--- config.mk ---
export PLATFORM = ihp-sg13g2
export DESIGN_NAME = cmd_scheduler
export DESIGN_NICKNAME = d
export VERILOG_FILES = /design/src/rtl/gpu_cmd_pkg.sv /design/src/rtl/cmd_fifo.sv /design/src/rtl/cmd_scheduler.sv
export SDC_FILE = /design/constraint.sdc
export NUM_CORES = 1
export LEC_CHECK = 0
export BUFFER_PORTS_ARGS = -buffer_cell sg13g2_buf_2
export CAP_MARGIN = 15
export CORE_MARGIN = 17
export CORE_UTILIZATION = 57
export DETAILED_ROUTE_END_ITERATION = 12
export GPL_ROUTABILITY_DRIVEN = 0
export GPL_TIMING_DRIVEN = 0
export PLACE_DENSITY = 0.8
export SYNTH_ARGS = -nofsm -noshare
export SYNTH_HDL_FRONTEND = slang
export SYNTH_SLANG_ARGS = --single-unit
--- constraint.sdc ---
create_clock -name CLK -period 2.52 [get_ports CLK]
set_input_delay 0 -clock CLK [delete_from_list [all_inputs] [get_ports CLK]]
set_output_delay 0 -clock CLK [all_outputs]
set_load 0.01 [all_outputs]
--- src/rtl/gpu_cmd_pkg.sv ---
// Shared GPU command definitions: opcodes, CMD bit indices, wait masks and opcode decode.
package gpu_cmd_pkg;

    localparam logic [7:0] OP_SWAP        = 8'h01;
    localparam logic [7:0] OP_CLEAN       = 8'h02;
    localparam logic [7:0] OP_LOAD_VERTEX = 8'h03;
    localparam logic [7:0] OP_LOAD_EDGE   = 8'h05;
    localparam logic [7:0] OP_DRAW_TRI    = 8'h06;
    localparam logic [7:0] OP_STATUS      = 8'h07;

    localparam logic [2:0] IDX_SWAP        = 3'd0;
    localparam logic [2:0] IDX_CLEAN       = 3'd1;
    localparam logic [2:0] IDX_LOAD_VERTEX = 3'd2;
    localparam logic [2:0] IDX_LOAD_EDGE   = 3'd4;
    localparam logic [2:0] IDX_DRAW_TRI    = 3'd5;
    localparam logic [2:0] IDX_STATUS      = 3'd7;

    localparam logic [7:0] MASK_SWAP        = 8'h37;
    localparam logic [7:0] MASK_CLEAN       = 8'h22;
    localparam logic [7:0] MASK_LOAD_VERTEX = 8'h24;
    localparam logic [7:0] MASK_LOAD_EDGE   = 8'h30;
    localparam logic [7:0] MASK_DRAW_TRI    = 8'h36;
    localparam logic [7:0] MASK_STATUS      = 8'h80;

    typedef struct packed {
        logic       valid;
        logic [2:0] idx;
    } op_dec_t;

    typedef enum logic {S_IDLE = 1'b0, S_HOLD = 1'b1} sched_state_t;

    function automatic op_dec_t opcode_to_idx(input logic [7:0] op);
        op_dec_t d;
        d = '{valid: 1'b0, idx: 3'd0};
        case (op)
            OP_SWAP:        d = '{valid: 1'b1, idx: IDX_SWAP};
            OP_CLEAN:       d = '{valid: 1'b1, idx: IDX_CLEAN};
            OP_LOAD_VERTEX: d = '{valid: 1'b1, idx: IDX_LOAD_VERTEX};
            OP_LOAD_EDGE:   d = '{valid: 1'b1, idx: IDX_LOAD_EDGE};
            OP_DRAW_TRI:    d = '{valid: 1'b1, idx: IDX_DRAW_TRI};
            OP_STATUS:      d = '{valid: 1'b1, idx: IDX_STATUS};
            default:        d = '{valid: 1'b0, idx: 3'd0};
        endcase
        return d;
    endfunction

    // Unused indices wait on every unit so a corrupted entry can never issue early.
    function automatic logic [7:0] idx_to_mask(input logic [2:0] idx);
        case (idx)
            IDX_SWAP:        return MASK_SWAP;
            IDX_CLEAN:       return MASK_CLEAN;
            IDX_LOAD_VERTEX: return MASK_LOAD_VERTEX;
            IDX_LOAD_EDGE:   return MASK_LOAD_EDGE;
            IDX_DRAW_TRI:    return MASK_DRAW_TRI;
            IDX_STATUS:      return MASK_STATUS;
            default:         return 8'hFF;
        endcase
    endfunction

endpackage

--- src/rtl/cmd_fifo.sv ---
// Synchronous FIFO with registered full/empty/level; overflowing pushes and empty pops are ignored.
module cmd_fifo #(
    parameter int WIDTH = 3,
    parameter int DEPTH = 8
) (
    input  logic                     clk,
    input  logic                     rst,
    input  logic                     push,
    input  logic [WIDTH-1:0]         push_data,
    input  logic                     pop,
    output logic [WIDTH-1:0]         head,
    output logic                     full,
    output logic                     empty,
    output logic [$clog2(DEPTH):0]   level
);
    localparam int AW = $clog2(DEPTH);
    localparam int LW = AW + 1;

    logic [WIDTH-1:0] mem [DEPTH];
    logic [AW-1:0]    wr_ptr;
    logic [AW-1:0]    rd_ptr;
    logic [LW-1:0]    level_next;
    logic             push_ok;
    logic             pop_ok;

    assign push_ok = push && !full;
    assign pop_ok  = pop && !empty;
    assign head    = mem[rd_ptr];

    always_comb begin
        level_next = level;
        case ({push_ok, pop_ok})
            2'b10:   level_next = level + LW'(1);
            2'b01:   level_next = level - LW'(1);
            default: level_next = level;
        endcase
    end

    always_ff @(posedge clk) begin
        if (push_ok) begin
            mem[wr_ptr] <= push_data;
        end
    end

    always_ff @(posedge clk) begin
        if (rst) begin
            wr_ptr <= '0;
            rd_ptr <= '0;
            level  <= '0;
            full   <= 1'b0;
            empty  <= 1'b1;
        end else begin
            if (push_ok) begin
                wr_ptr <= wr_ptr + AW'(1);
            end
            if (pop_ok) begin
                rd_ptr <= rd_ptr + AW'(1);
            end
            level <= level_next;
            full  <= (level_next == LW'(DEPTH));
            empty <= (level_next == LW'(0));
        end
    end

endmodule

--- src/rtl/cmd_scheduler.sv ---
// In-order GPU command scheduler: queues valid opcodes and issues each once its wait mask is clear.
module cmd_scheduler
    import gpu_cmd_pkg::*;
#(
    parameter int DEPTH       = 8,
    parameter int HOLD_CYCLES = 2
) (
    input  logic                     CLK,
    input  logic                     rst,
    input  logic                     packet_ready,
    input  logic [7:0]               opcode,
    input  logic [7:0]               BUSY,
    output logic [7:0]               CMD,
    output logic                     FULL,
    output logic                     EMPTY,
    output logic [$clog2(DEPTH):0]   LEVEL,
    output logic                     DROP,
    output logic                     IDLE
);
    localparam int CW = $clog2(HOLD_CYCLES + 1);

    sched_state_t state, state_next;
    logic [CW-1:0] cnt, cnt_next;
    logic [7:0]    cmd_next;
    logic [2:0]    head;
    logic          pop;
    logic          push;
    logic          drop_next;
    op_dec_t       dec;

    assign dec       = opcode_to_idx(opcode);
    assign push      = packet_ready && dec.valid && !FULL;
    assign drop_next = packet_ready && (!dec.valid || FULL);
    assign IDLE      = EMPTY && (state == S_IDLE) && (BUSY == 8'h00);

    cmd_fifo #(.WIDTH(3), .DEPTH(DEPTH)) u_fifo (
        .clk       (CLK),
        .rst       (rst),
        .push      (push),
        .push_data (dec.idx),
        .pop       (pop),
        .head      (head),
        .full      (FULL),
        .empty     (EMPTY),
        .level     (LEVEL)
    );

    // The hold window leaves the started unit time to raise BUSY before the next mask check.
    always_comb begin
        state_next = state;
        cnt_next   = cnt;
        cmd_next   = 8'h00;
        pop        = 1'b0;
        case (state)
            S_IDLE: begin
                if (!EMPTY && ((BUSY & idx_to_mask(head)) == 8'h00)) begin
                    cmd_next   = 8'h01 << head;
                    pop        = 1'b1;
                    cnt_next   = CW'(HOLD_CYCLES);
                    state_next = S_HOLD;
                end else begin
                    state_next = S_IDLE;
                end
            end
            S_HOLD: begin
                if (cnt <= CW'(1)) begin
                    cnt_next   = CW'(0);
                    state_next = S_IDLE;
                end else begin
                    cnt_next   = cnt - CW'(1);
                end
            end
            default: begin
                cnt_next   = CW'(0);
                state_next = S_IDLE;
            end
        endcase
    end

    always_ff @(posedge CLK) begin
        if (rst) begin
            state <= S_IDLE;
            cnt   <= '0;
            CMD   <= 8'h00;
            DROP  <= 1'b0;
        end else begin
            state <= state_next;
            cnt   <= cnt_next;
            CMD   <= cmd_next;
            DROP  <= drop_next;
        end
    end

endmodule

# After elaboration in Yosys (flattened, before gate mapping)
# Memories as Yosys holds them, arrays and structs flattened. A register that Yosys moved wholly into a read port is not among the register bits.
# Index checks and enable logic that the tools add are counted.
# totals
ram_bits,24
memories,1
ff_bits,24
word_cells,67
# memory_table
name,words,width,read_ports,rd_ports_with_merged_regs,wr,line,source
u_fifo.mem,8,3,1,1,1,cmd_fifo.sv:19,logic [WIDTH-1:0] mem [DEPTH];
# classes
reduce_logical,17
n_bitwise,3
n_eq_ne,15
shifts,1
magnitude_cmp,1
muxes,15
addsub,5
# op_table
operator,count
8-bit one-hot mux with 6 select lines,1
8-bit by 3-bit equality test with 1-bit output (second input constant),3
4-bit one-hot mux with 6 select lines,1
8-bit by 2-bit equality test with 1-bit output (second input constant),2
8-bit zero test,2
3-bit equality test (second input constant),3
8-bit bitwise AND,1
8-bit by 1-bit equality test with 1-bit output (second input constant),1
1-bit logical AND,8
8-bit 2-to-1 mux,1
4-bit one-hot mux with 2 select lines,1
1-bit by 3-bit left shift with 8-bit output (first input constant),1
3-bit by 1-bit adder with 3-bit output (second input constant),2
3-bit 2-to-1 mux,2
1-bit 2-to-1 mux,5
4-bit by 1-bit adder with 4-bit output (second input constant),1
4-bit equality test (second input constant),1
4-bit zero test,1
2-bit 2-to-1 mux,2
2-bit one-hot mux with 2 select lines,1
4-bit by 1-bit subtractor with 4-bit output (second input constant),1
3-bit by 1-bit equality test with 1-bit output (second input constant),1
3-bit by 2-bit equality test with 1-bit output (second input constant),1
1-bit zero test,3
other kinds (10),11

# Logic depth before layout (Yosys ltp)
# Gate-level depths: netlist of the first run.
# logic_depth
ltp_word,12
ltp_mapped,12

# By module
# A second synthesis of the first run with hierarchy kept.
# unflattened
cells_unflattened,222
area_unflattened_um2,4577.7
# modules_own_cells
module,area_per_inst_um2,n_inst,cells_per_inst
cmd_fifo,3331.2,1,141
cmd_scheduler,1246.4,1,81

# Worst setup path after synthesis of the first run
# No wires, ideal clock.
# synth_timing
path_kind,register -> register
start,reg (tool-made name)
end,reg u_fifo.full
required_time_ns,2.382
stages_incl_launch_ff,13
slack_ns,0.761
t_arrival_ns,1.621
cell_sequence,dfrbpq_1 > buf_16 > mux4_1 > mux2_1 > buf_4 > or2_1 > and3_1 > a221oi_1 > buf_4 > and2_1 > buf_8 > mux2_1 > a221oi_1
# synth_rtl
element,line,source
"end signal, assigned",cmd_fifo.sv:60,full <= (level_next == LW'(DEPTH));
"end, declared",cmd_fifo.sv:12,"output logic full,"

==> flow_metrics.py, run 1 <==
metrics = {
    "synthesis": {
        "synth_mux_area_frac": 0.1738,
        "synth-compound-area-share": 0.03778,
        "netlist_instances": 228,
        "synth-seq-cells": 51,
        "yosys.area_share.simple": 0.1769,
        "synth_comb_area_leader": "simple AND/OR/NAND/NOR gates",
        "synth_warnings": 1,
        "syn-cell-area_um2": 4656,
        "synth.distinct_cells": 30,
        "yosysSeqAreaShare": 0.5366,
        "postSynthAreaPerCell_um2": 20.42,
        "yosys.area_share.xor_xnor": 0.02494,
    },
    "die": {
        "start_util": 0.5966,
        "die_w_um": 124.4,
        "ios": 35,
        "core.rowCount": 23,
        "taps": 0,
        "coreArea_um2": 7804,
        "dieArea_um2": 15470,
        "die_h_um": 124.4,
    },
    "worst_setup_path": {
        "r2r_setup_slack_ps": 260,
        "slowest_delay_ps": 210,
        "cp.arrival_ps": 2360,
        "r2r-end": "u_fifo.full$_SDFF_PP0_",
        "endpoint": "u_fifo.full$_SDFF_PP0_",
        "cpMaxStageDelayCell": "dfrbpq_1",
        "critPathKind": "reg2reg",
        "required_ps": 2610,
        "path_cells": "buf_16 > mux4_1 > mux2_1 > buf_4 > buf_1 > and2_1 > a221oi_1 > a221oi_1 > buf_4 > buf_1 > and2_1 > buf_8 > mux2_1 > a221oi_1",
        "start_kind": "register",
        "end_kind": "register",
        "path_max_fanout": 8,
        "cpMostUsedCell": "a221oi_1",
        "worstRegToRegCells": 14,
    },
    "sta": {
        "grt_setup_unrepaired": "false",
        "hold_ws_ps": 38.06,
        "post-route-period-util": 0.8982,
        "fin_crit_ps": 2263,
        "max_freq_ghz": 0.4418,
        "drv_slew": 0,
        "layout_setup_ws_ps": 256.5,
        "finalSetupViolations": 0,
        "max-slew-margin-rel": 0.7334,
        "clock_skew_ps": 4.416,
        "tns_ps": 0,
        "drv_fanout": 0,
        "finalHoldViolCount": 0,
        "tightestPinTransition_ps": 668.4,
    },
    "power": {
        "powerDensity_nw_per_um2": 258.5,
        "pwr-share-seq": 0.758,
        "p_clk_frac": 0.215,
        "switching_share": 0.1361,
        "switching_power_uw": 195.9,
        "intPower_mw": 1.243,
        "power_frac_comb": 0.027,
        "ir_drop_mv": 1.912,
        "leakage_nw": 169.5,
    },
    "cts": {
        "clock_latency_ps": 230,
        "cts_tree": "built",
        "ctsResizeCount": 0,
        "cts_buffer_depth": 2,
        "cts_root_buf": "buf_4",
        "postCtsSetupBuffers": 0,
        "clock_sinks": 51,
        "numCtsBuffers": 9,
        "ctsHtreeMaxLevel": 3,
        "clk_pin_slew_ps": 50,
        "cts_hold_buf": 1,
    },
    "grt": {
        "antenna_found_initial": 0,
        "grt_pass1_wl_um": 11870,
        "grt_pass1_vias": 1898,
        "overflow": 0,
        "groute.usage.overall": 0.07031,
        "grt_max_degree": 9,
    },
    "run_status": {
        "status": "finished clean",
    },
    "job": {
        "drv_cap": 0,
    },
    "worst_hold_path": {
        "min_path_type": "in2reg",
    },
    "route": {
        "drt_iter0_markers": 90,
        "first_pass_iters": 4,
        "post-route-drc-count": 0,
        "postRouteAntennaNets": 0,
        "wire_per_inst_um": 21.73,
        "vias": 1855,
        "viasPerCell": 5.521,
        "drt-total-wl_um": 7302,
    },
    "finish": {
        "final_util": 0.7133,
        "fin_area_um2": 5567,
        "area_delta_synth_final_pct": 19.56,
        "diodes": 0,
        "drive_gt1_frac": 0.1458,
        "nets": 352,
    },
    "placement": {
        "pre_cts_ws_ps": 339.6,
        "hpwl_um": 5599,
        "placed_cell_area_um2": 5392,
        "numPortBuffers": 34,
    },
}
-- power by group through the flow --
stage | Sequential, mW | Clock [mW] | Combinational, mW
after global routing | 1.09 | 0.356 | 0.0439
after global placement | 1.11 | 0 | 0.0349
final | 1.09 | 0.309 | 0.0391
after detailed placement | 1.11 | 0 | 0.0363
after floorplan | 1.11 | 0 | 0.0193
after CTS | 1.09 | 0.322 | 0.0376
-- state kept, by name, indices dropped and copies added (netlist names), named ones only --
register       count
u_fifo.mem        24
cnt                2
u_fifo.full        1
CMD                8
DROP               1
u_fifo.level       4
u_fifo.rd_ptr      3
u_fifo.wr_ptr      3
state              1
u_fifo.empty       1
-- critical path, delay by kind of cell, from the launching register on --
family / cells / cell delay (ps)
simple gates: 2 / 270
flops: 1 / 210
buf+inv: 6 / 740
compound gates: 3 / 420
mux: 3 / 480
-- layout make-up --
type	count	area (µm²)
tie cells	51	370.1
fillers	352	2237
flip-flops and latches	51	2498
multi-input cells	153	1925
inverters	8	43.55
repair buffers	44	390.1
plain buffers	15	181.4
clock inverters	5	27.22
clock buffers	9	130.6
-- per-stage QoR --
| step | total power, mW | cells |
|---|---|---|
| CTS | 1.450 | 336 |
| floorplan | 1.126 | 278 |
| detailed placement | 1.143 | 321 |
| global placement | 1.141 | 312 |
| finish | 1.439 | 336 |
| global route | 1.488 | 336 |
-- metal layers --
layer / vias up / wire length, µm / GRT usage
Metal1: 1017 / - / -
Metal2: 803 / 3964 / 0.1877
Metal3: 35 / 3197 / 0.1044
Metal4: 0 / 139 / 0
Metal5: - / 0 / 0
-- cells in the final DEF (no fill, tap or decap), drive strengths merged --
| cell | synthesis | final |
|---|---|---|
| o21ai | 2 | 2 |
| a21oi | 9 | 9 |
| mux4 | 6 | 6 |
| nor2 | 24 | 24 |
| tiehi | 1 | 51 |
| nor3 | 5 | 5 |
| and4 | 1 | 1 |
| a22oi | 3 | 3 |
| inv | 8 | 13 |
| or4 | 3 | 3 |
| nor4 | 9 | 9 |
| or2 | 3 | 3 |
| nand2 | 14 | 14 |
| dfrbpq | 51 | 51 |
| nand2b | 2 | 2 |
| nand3b | 6 | 6 |
| nand3 | 6 | 6 |
| dlygate4sd3 | 0 | 1 |
| a221oi | 3 | 3 |
| mux2 | 32 | 32 |
| and2 | 3 | 3 |
| xor2 | 2 | 2 |
| buf | 15 | 67 |
| nand4 | 5 | 5 |
| and3 | 2 | 2 |
| nor2b | 7 | 7 |
| xnor2 | 6 | 6 |
-- worst min-delay path by stage --
stage / startpoint / endpoint / slack, ps / depth (start not counted)
after floorplan: BUSY[2] / IDLE / 40 / 1
after global placement: packet_ready / DROP$_SDFF_PP0_ / 170 / 3
after detailed placement: packet_ready / DROP$_SDFF_PP0_ / 170 / 3
after CTS: rst / u_fifo.level[0]$_SDFF_PP0_ / 20 / 3
after global routing: rst / u_fifo.level[0]$_SDFF_PP0_ / 20 / 3
final: rst / u_fifo.level[0]$_SDFF_PP0_ / 40 / 3
-- cells in the mapped netlist --
master / instances / area share
buf_1: 9 / 0.014
buf_4: 2 / 0.0062
nor3_1: 5 / 0.0097
xnor2_1: 6 / 0.019
nand4_1: 5 / 0.012
buf_16: 1 / 0.0097
a221oi_1: 3 / 0.0094
nor2_1: 24 / 0.037
nand3_1: 6 / 0.012
mux4_1: 6 / 0.049
and4_1: 1 / 0.0031
a21oi_1: 9 / 0.018
nor2b_1: 7 / 0.014
nand2_1: 14 / 0.022
or2_1: 3 / 0.0058
tiehi: 1 / 0.0016
and2_1: 3 / 0.0058
buf_8: 1 / 0.0051
nand3b_1: 6 / 0.016
nor4_1: 9 / 0.021
dfrbpq_1: 51 / 0.54
a22oi_1: 3 / 0.0070
xor2_1: 2 / 0.0062
nand2b_1: 2 / 0.0039
o21ai_1: 2 / 0.0039
mux2_1: 32 / 0.12
and3_1: 2 / 0.0055
inv_1: 8 / 0.0094
buf_2: 2 / 0.0039
or4_1: 3 / 0.0094
-- cells by family after synthesis --
group,after synthesis
buf+inv,23
xor+xnor,8
mux,38
other cells,1
compound gates,17
simple gates,90
flops,51
Power figures use the tool's default switching activity.
==> run 2, diff against run 1 <==
Settings changed: CORE_MARGIN 17 to default, CORE_UTILIZATION 57 to 30, CTS_BUF_LIST from default to sg13g2_buf_4, PLACE_DENSITY 0.8 to 0.46.
==> run 2 against run 1 <==
Effect of this change: count of clock-buffer cells in the layout unchanged; design area unchanged; highest routed layer unchanged; via count down 2.0%; sequential power about the same.
==> flow_metrics.py, run 2 (synthesis gave the netlist of run 1 again) <==
metrics = {
    "worst_setup_path": {
        "cpMaxStageDelayCell": "mux4_1",
        "path_max_fanout": 8,
        "path_delay_family": "buffers and inverters",
        "critPathKind": "reg2reg",
        "cp.arrival_ps": 2310,
        "crit_buf_inv": 6,
        "required_ps": 2620,
        "slowest_delay_ps": 240,
        "end_kind": "register",
        "path_cells": "buf_16 > mux4_1 > mux2_1 > buf_2 > buf_1 > nor2_1 > a22oi_1 > a221oi_1 > buf_4 > buf_1 > and2_1 > buf_8 > mux2_1 > a221oi_1",
        "start_kind": "register",
    },
    "power": {
        "switching_share": 0.1462,
        "switching_power_uw": 212.8,
        "power_frac_comb": 0.027,
        "powerDensity_nw_per_um2": 261.5,
        "leakage_nw": 609.4,
        "p_clk_frac": 0.225,
        "intPower_mw": 1.242,
        "pwr-share-seq": 0.748,
        "ir_drop_mv": 1.951,
    },
    "finish": {
        "largest_reg_flops": 24,
        "top_regs": "u_fifo.mem (24), CMD (8), u_fifo.level (4)",
        "nets": 352,
        "area_delta_synth_final_pct": 19.56,
        "nFillCells": 950,
        "layout_common_cells": "dfrbpq_1, tiehi, buf_2, mux2_1, nor2_1",
        "largest_register": "u_fifo.mem",
        "drive_gt1_frac": 0.1458,
        "diodes": 0,
    },
    "placement": {
        "hpwl_um": 6332,
        "numPortBuffers": 34,
        "pre_cts_ws_ps": 309.5,
    },
    "job": {
        "drv_cap": 0,
    },
    "cts": {
        "cts_tree": "built",
        "clk_pin_slew_ps": 60,
        "clock_sinks": 51,
        "cts_buffer_depth": 2,
        "numCtsBuffers": 9,
        "postCtsSetupBuffers": 0,
        "ctsHtreeMaxLevel": 3,
        "clock_latency_ps": 240,
        "cts_root_buf": "buf_4",
    },
    "sta": {
        "max-slew-margin-rel": 0.7239,
        "max_freq_ghz": 0.4517,
        "drv_fanout": 0,
        "grt_setup_unrepaired": "false",
        "drv_slew": 0,
        "layout_setup_ws_ps": 306.0,
        "post-route-period-util": 0.8786,
        "tns_ps": 0,
        "tightestPinTransition_ps": 692.2,
        "clock_skew_ps": 9.108,
        "finalHoldViolCount": 0,
        "fin_crit_ps": 2214,
        "finalSetupViolations": 0,
        "hold_ws_ps": 38.65,
    },
    "route": {
        "postRouteAntennaNets": 0,
        "first_pass_iters": 4,
        "vias": 1818,
        "viasPerCell": 5.411,
        "wire_per_inst_um": 24.28,
        "drt-total-wl_um": 8158,
        "post-route-drc-count": 0,
        "drt_iter0_markers": 138,
    },
    "grt": {
        "antenna_found_initial": 0,
        "overflow": 0,
        "grt_pass1_vias": 1934,
        "groute.usage.overall": 0.04552,
        "grt_max_degree": 9,
        "grt_pass1_wl_um": 12740,
    },
    "die": {
        "dieArea_um2": 25460,
        "coreArea_um2": 14980,
        "taps": 0,
        "core.rowCount": 32,
        "start_util": 0.3108,
        "die_w_um": 159.6,
        "ios": 35,
        "die_h_um": 159.6,
    },
    "run_status": {
        "status": "finished clean",
    },
    "worst_hold_path": {
        "min_path_type": "in2reg",
    },
}
## run 2: layout make-up
| type | instances | area, µm² | share of cell area |
|---|---|---|---|
| Tie cell | 51 | 370.1 | 0.06649 |
| Sequential cell | 51 | 2498 | 0.4488 |
| Buffer | 15 | 181.4 | 0.03259 |
| Inverter | 8 | 43.55 | 0.007823 |
| Multi-Input combinational cell | 153 | 1925 | 0.3458 |
| Clock inverter | 5 | 27.22 | 0.004889 |
| Timing Repair Buffer | 44 | 390.1 | 0.07008 |
| Clock buffer | 9 | 130.6 | 0.02347 |
## run 2: power groups by stage
stage	Clock (mW)	Sequential [mW]	Combinational [mW]
after global routing	0.373	1.09	0.0442
after floorplan	0	1.11	0.0193
after global placement	0	1.11	0.0364
after detailed placement	0	1.11	0.0377
final	0.327	1.09	0.0392
after CTS	0.346	1.09	0.0387
## run 2: stage by stage
| step | instances | util | area, µm² | total power [mW] |
|---|---|---|---|---|
| 2_1_floorplan | 278 | - | 5019 | 1.126 |
| 3_3_place_gp | 312 | 0.3556 | 5327 | 1.142 |
| 3_5_place_dp | 321 | 0.3600 | 5392 | 1.144 |
| 4_1_cts | 336 | 0.3716 | 5567 | 1.473 |
| 5_1_grt | 336 | 0.3716 | 5567 | 1.504 |
| 6_report | 336 | 0.3716 | 5567 | 1.456 |
## run 2: routing by layer
metal   GRT usage  wire [µm]
Metal4          0         26
Metal3    0.07381       3663
Metal5          0          0
Metal2     0.1127       4468
## run 2: what timing repair did
action                                 CTS  global route
hold buffers                             1             0
resized for setup                        0             0
endpoints found under the hold margin    1             0
## run 2: path summary, 6_finish.rpt
check / cells after the start / start / endpoint / slack (ps)
min reg2reg: 2 / cnt[1]$_SDFFE_PP0P_ / cnt[1]$_SDFFE_PP0P_ / 310
max: 14 / register / u_fifo.full$_SDFF_PP0_ / 310
max reg2reg: 14 / register / u_fifo.full$_SDFF_PP0_ / 310
min: 3 / rst / u_fifo.level[0]$_SDFF_PP0_ / 40
## run 2: worst register-to-register path, delay by kind of cell, from the launching register on
kind                   cells  stage delay [ps]
buffers and inverters      6              710
muxes                      3              530
AOI/OAI and AO/OA          3              380
DFF                        1              230
and+or+nand+nor            2              220
==> run 3, diff against run 2 <==
Settings changed: GPL_TIMING_DRIVEN 0 to default.
==> run 3 against run 2 <==
Effect of this change: worst setup slack better by 110 ps; global-route usage barely moved; count of clock-buffer cells in the layout did not move; combinational power is 3% lower; clock power fell by 1%.
==> flow_metrics.py, run 3 (synthesis gave the netlist of run 1 again) <==
metrics = {
    "run_status": {
        "status": "finished clean",
    },
    "finish": {
        "largest_reg_flops": 24,
        "fin_area_um2": 5400,
        "drive_gt1_frac": 0.1331,
        "nFillCells": 976,
        "layout_common_cells": "dfrbpq_1, tiehi, buf_2, mux2_1, nor2_1",
        "diodes": 0,
        "area_delta_synth_final_pct": 15.98,
        "top_regs": "u_fifo.mem (24), CMD (8), u_fifo.level (4)",
        "largest_register": "u_fifo.mem",
        "fin_cells": 323,
        "nets": 339,
    },
    "route": {
        "wire_per_inst_um": 24.96,
        "drt_iter0_markers": 88,
        "post-route-drc-count": 0,
        "viasPerCell": 5.427,
        "vias": 1753,
        "top_layer": "Metal4",
        "drt-total-wl_um": 8062,
        "first_pass_iters": 4,
        "postRouteAntennaNets": 0,
        "detailroute.wirelength.metal3_um": 3684,
        "wl_metal2_um": 4366,
        "wl_metal4_um": 12,
    },
    "grt": {
        "overflow": 0,
        "grt_pass1_vias": 1938,
        "grt_pass1_wl_um": 12790,
        "groute.usage.overall": 0.04533,
        "antenna_found_initial": 0,
        "grt_max_degree": 9,
    },
    "cts": {
        "ctsHtreeMaxLevel": 3,
        "cts_buffer_depth": 2,
        "clock_latency_ps": 240,
        "clock_sinks": 51,
        "clk_pin_slew_ps": 60,
        "cts_tree": "built",
        "cts_root_buf": "buf_4",
        "numCtsBuffers": 9,
    },
    "worst_setup_path": {
        "crit_buf_inv": 2,
        "path_delay_family": "multiplexers",
        "end_kind": "register",
        "path_cells": "mux4_1 > mux2_1 > buf_1 > nor2b_1 > a22oi_1 > a221oi_1 > buf_1 > a21oi_1 > a22oi_1 > mux2_1",
        "path_max_fanout": 8,
        "required_ps": 2660,
        "slowest_delay_ps": 360,
        "cpMaxStageDelayCell": "dfrbpq_1",
        "start_kind": "register",
        "critPathKind": "reg2reg",
        "cp.arrival_ps": 2240,
    },
    "die": {
        "coreArea_um2": 14980,
        "die_w_um": 159.6,
        "core.rowCount": 32,
        "ios": 35,
        "taps": 0,
        "die_h_um": 159.6,
        "start_util": 0.3108,
        "dieArea_um2": 25460,
    },
    "placement": {
        "dp.cells": 308,
        "hpwl_um": 6341,
        "placed_cell_area_um2": 5225,
        "numPortBuffers": 34,
    },
    "job": {
        "drv_cap": 0,
    },
    "power": {
        "power_frac_comb": 0.026,
        "leakage_nw": 613.4,
        "powerDensity_nw_per_um2": 268.7,
        "p_clk_frac": 0.223,
        "pwr-share-seq": 0.751,
        "switching_share": 0.1437,
        "switching_power_uw": 208.5,
        "total_power_mw": 1.451,
        "intPower_mw": 1.242,
        "ir_drop_mv": 3.255,
    },
    "sta": {
        "finalSetupViolations": 0,
        "post-route-period-util": 0.8353,
        "finalHoldViolCount": 0,
        "tns_ps": 0,
        "max_freq_ghz": 0.4751,
        "clock_skew_ps": 13.31,
        "drv_fanout": 0,
        "max-slew-margin-rel": 0.6961,
        "grt_setup_unrepaired": "false",
        "drv_slew": 0,
        "fin_crit_ps": 2105,
        "tightestPinTransition_ps": 762.0,
    },
    "worst_hold_path": {
        "min_path_type": "in2reg",
    },
}
run 3: cell count changes in the layout (fill, tap and decap cells not counted), sizes merged:
cell  previous run  this run
buf             67        54
run 3: power by group through the flow:
stage | registers, mW | logic (mW) | clock network [mW]
after floorplan | 1.11 | 0.0193 | 0
after global placement | 1.11 | 0.0365 | 0
after detailed placement | 1.11 | 0.0366 | 0
after CTS | 1.09 | 0.0376 | 0.342
after global routing | 1.09 | 0.0431 | 0.374
final | 1.09 | 0.0381 | 0.323
run 3: routing by layer:
metal   track usage  vias up
Metal1            -      986
Metal2       0.1115      761
Metal3      0.07408        6
Metal4            0        0
Metal5            0        -
run 3: cell type report:
cell class | count | area (µm²) | share of cell area
clock buffers | 9 | 130.6 | 0.02419
clock inverters | 5 | 27.22 | 0.005040
inverters | 8 | 43.55 | 0.008065
multi-input cells | 153 | 1925 | 0.3565
flip-flops and latches | 51 | 2498 | 0.4627
tie cells | 51 | 370.1 | 0.06855
repair buffers | 46 | 404.6 | 0.07493
run 3: path summary, 6_finish.rpt:
kind                       startpoint                          to  slack, ps  cells past startpoint
setup / recovery             register  u_fifo.level[1]$_SDFF_PP0_        410                     10
hold / removal                    rst  u_fifo.level[2]$_SDFF_PP0_         30                      3
setup reg to reg             register  u_fifo.level[1]$_SDFF_PP0_        410                     10
hold reg to reg   cnt[1]$_SDFFE_PP0P_         cnt[1]$_SDFFE_PP0P_        320                      2
run 3: what timing repair did:
action | in CTS | in global routing
hold buffers | 1 | 0
resized for setup | 0 | 0
hold endpoints to repair | 1 | 0
setup buffers | 0 | 0
endpoints found under the setup margin | 0 | 0
run 3: tightest hold or removal path, delay by kind of cell:
| kind | cells | cell delay [ps] |
|---|---|---|
| buffers and inverters | 1 | 100 |
| multiplexers | 1 | 100 |
| AND/OR/NAND/NOR | 1 | 50 |
run 3: stage by stage:
stage / utilization / hold slack, ps / worst slack (ps)
after CTS: 0.3605 / 25.70 / 384.4
after detailed placement: 0.3488 / 163.7 / 387.4
after global placement: 0.3488 / 160.9 / 461.0
after global routing: 0.3605 / 12.30 / 256.8
after floorplan: - / 41.95 / 761.4
final: 0.3605 / 30.80 / 415.0
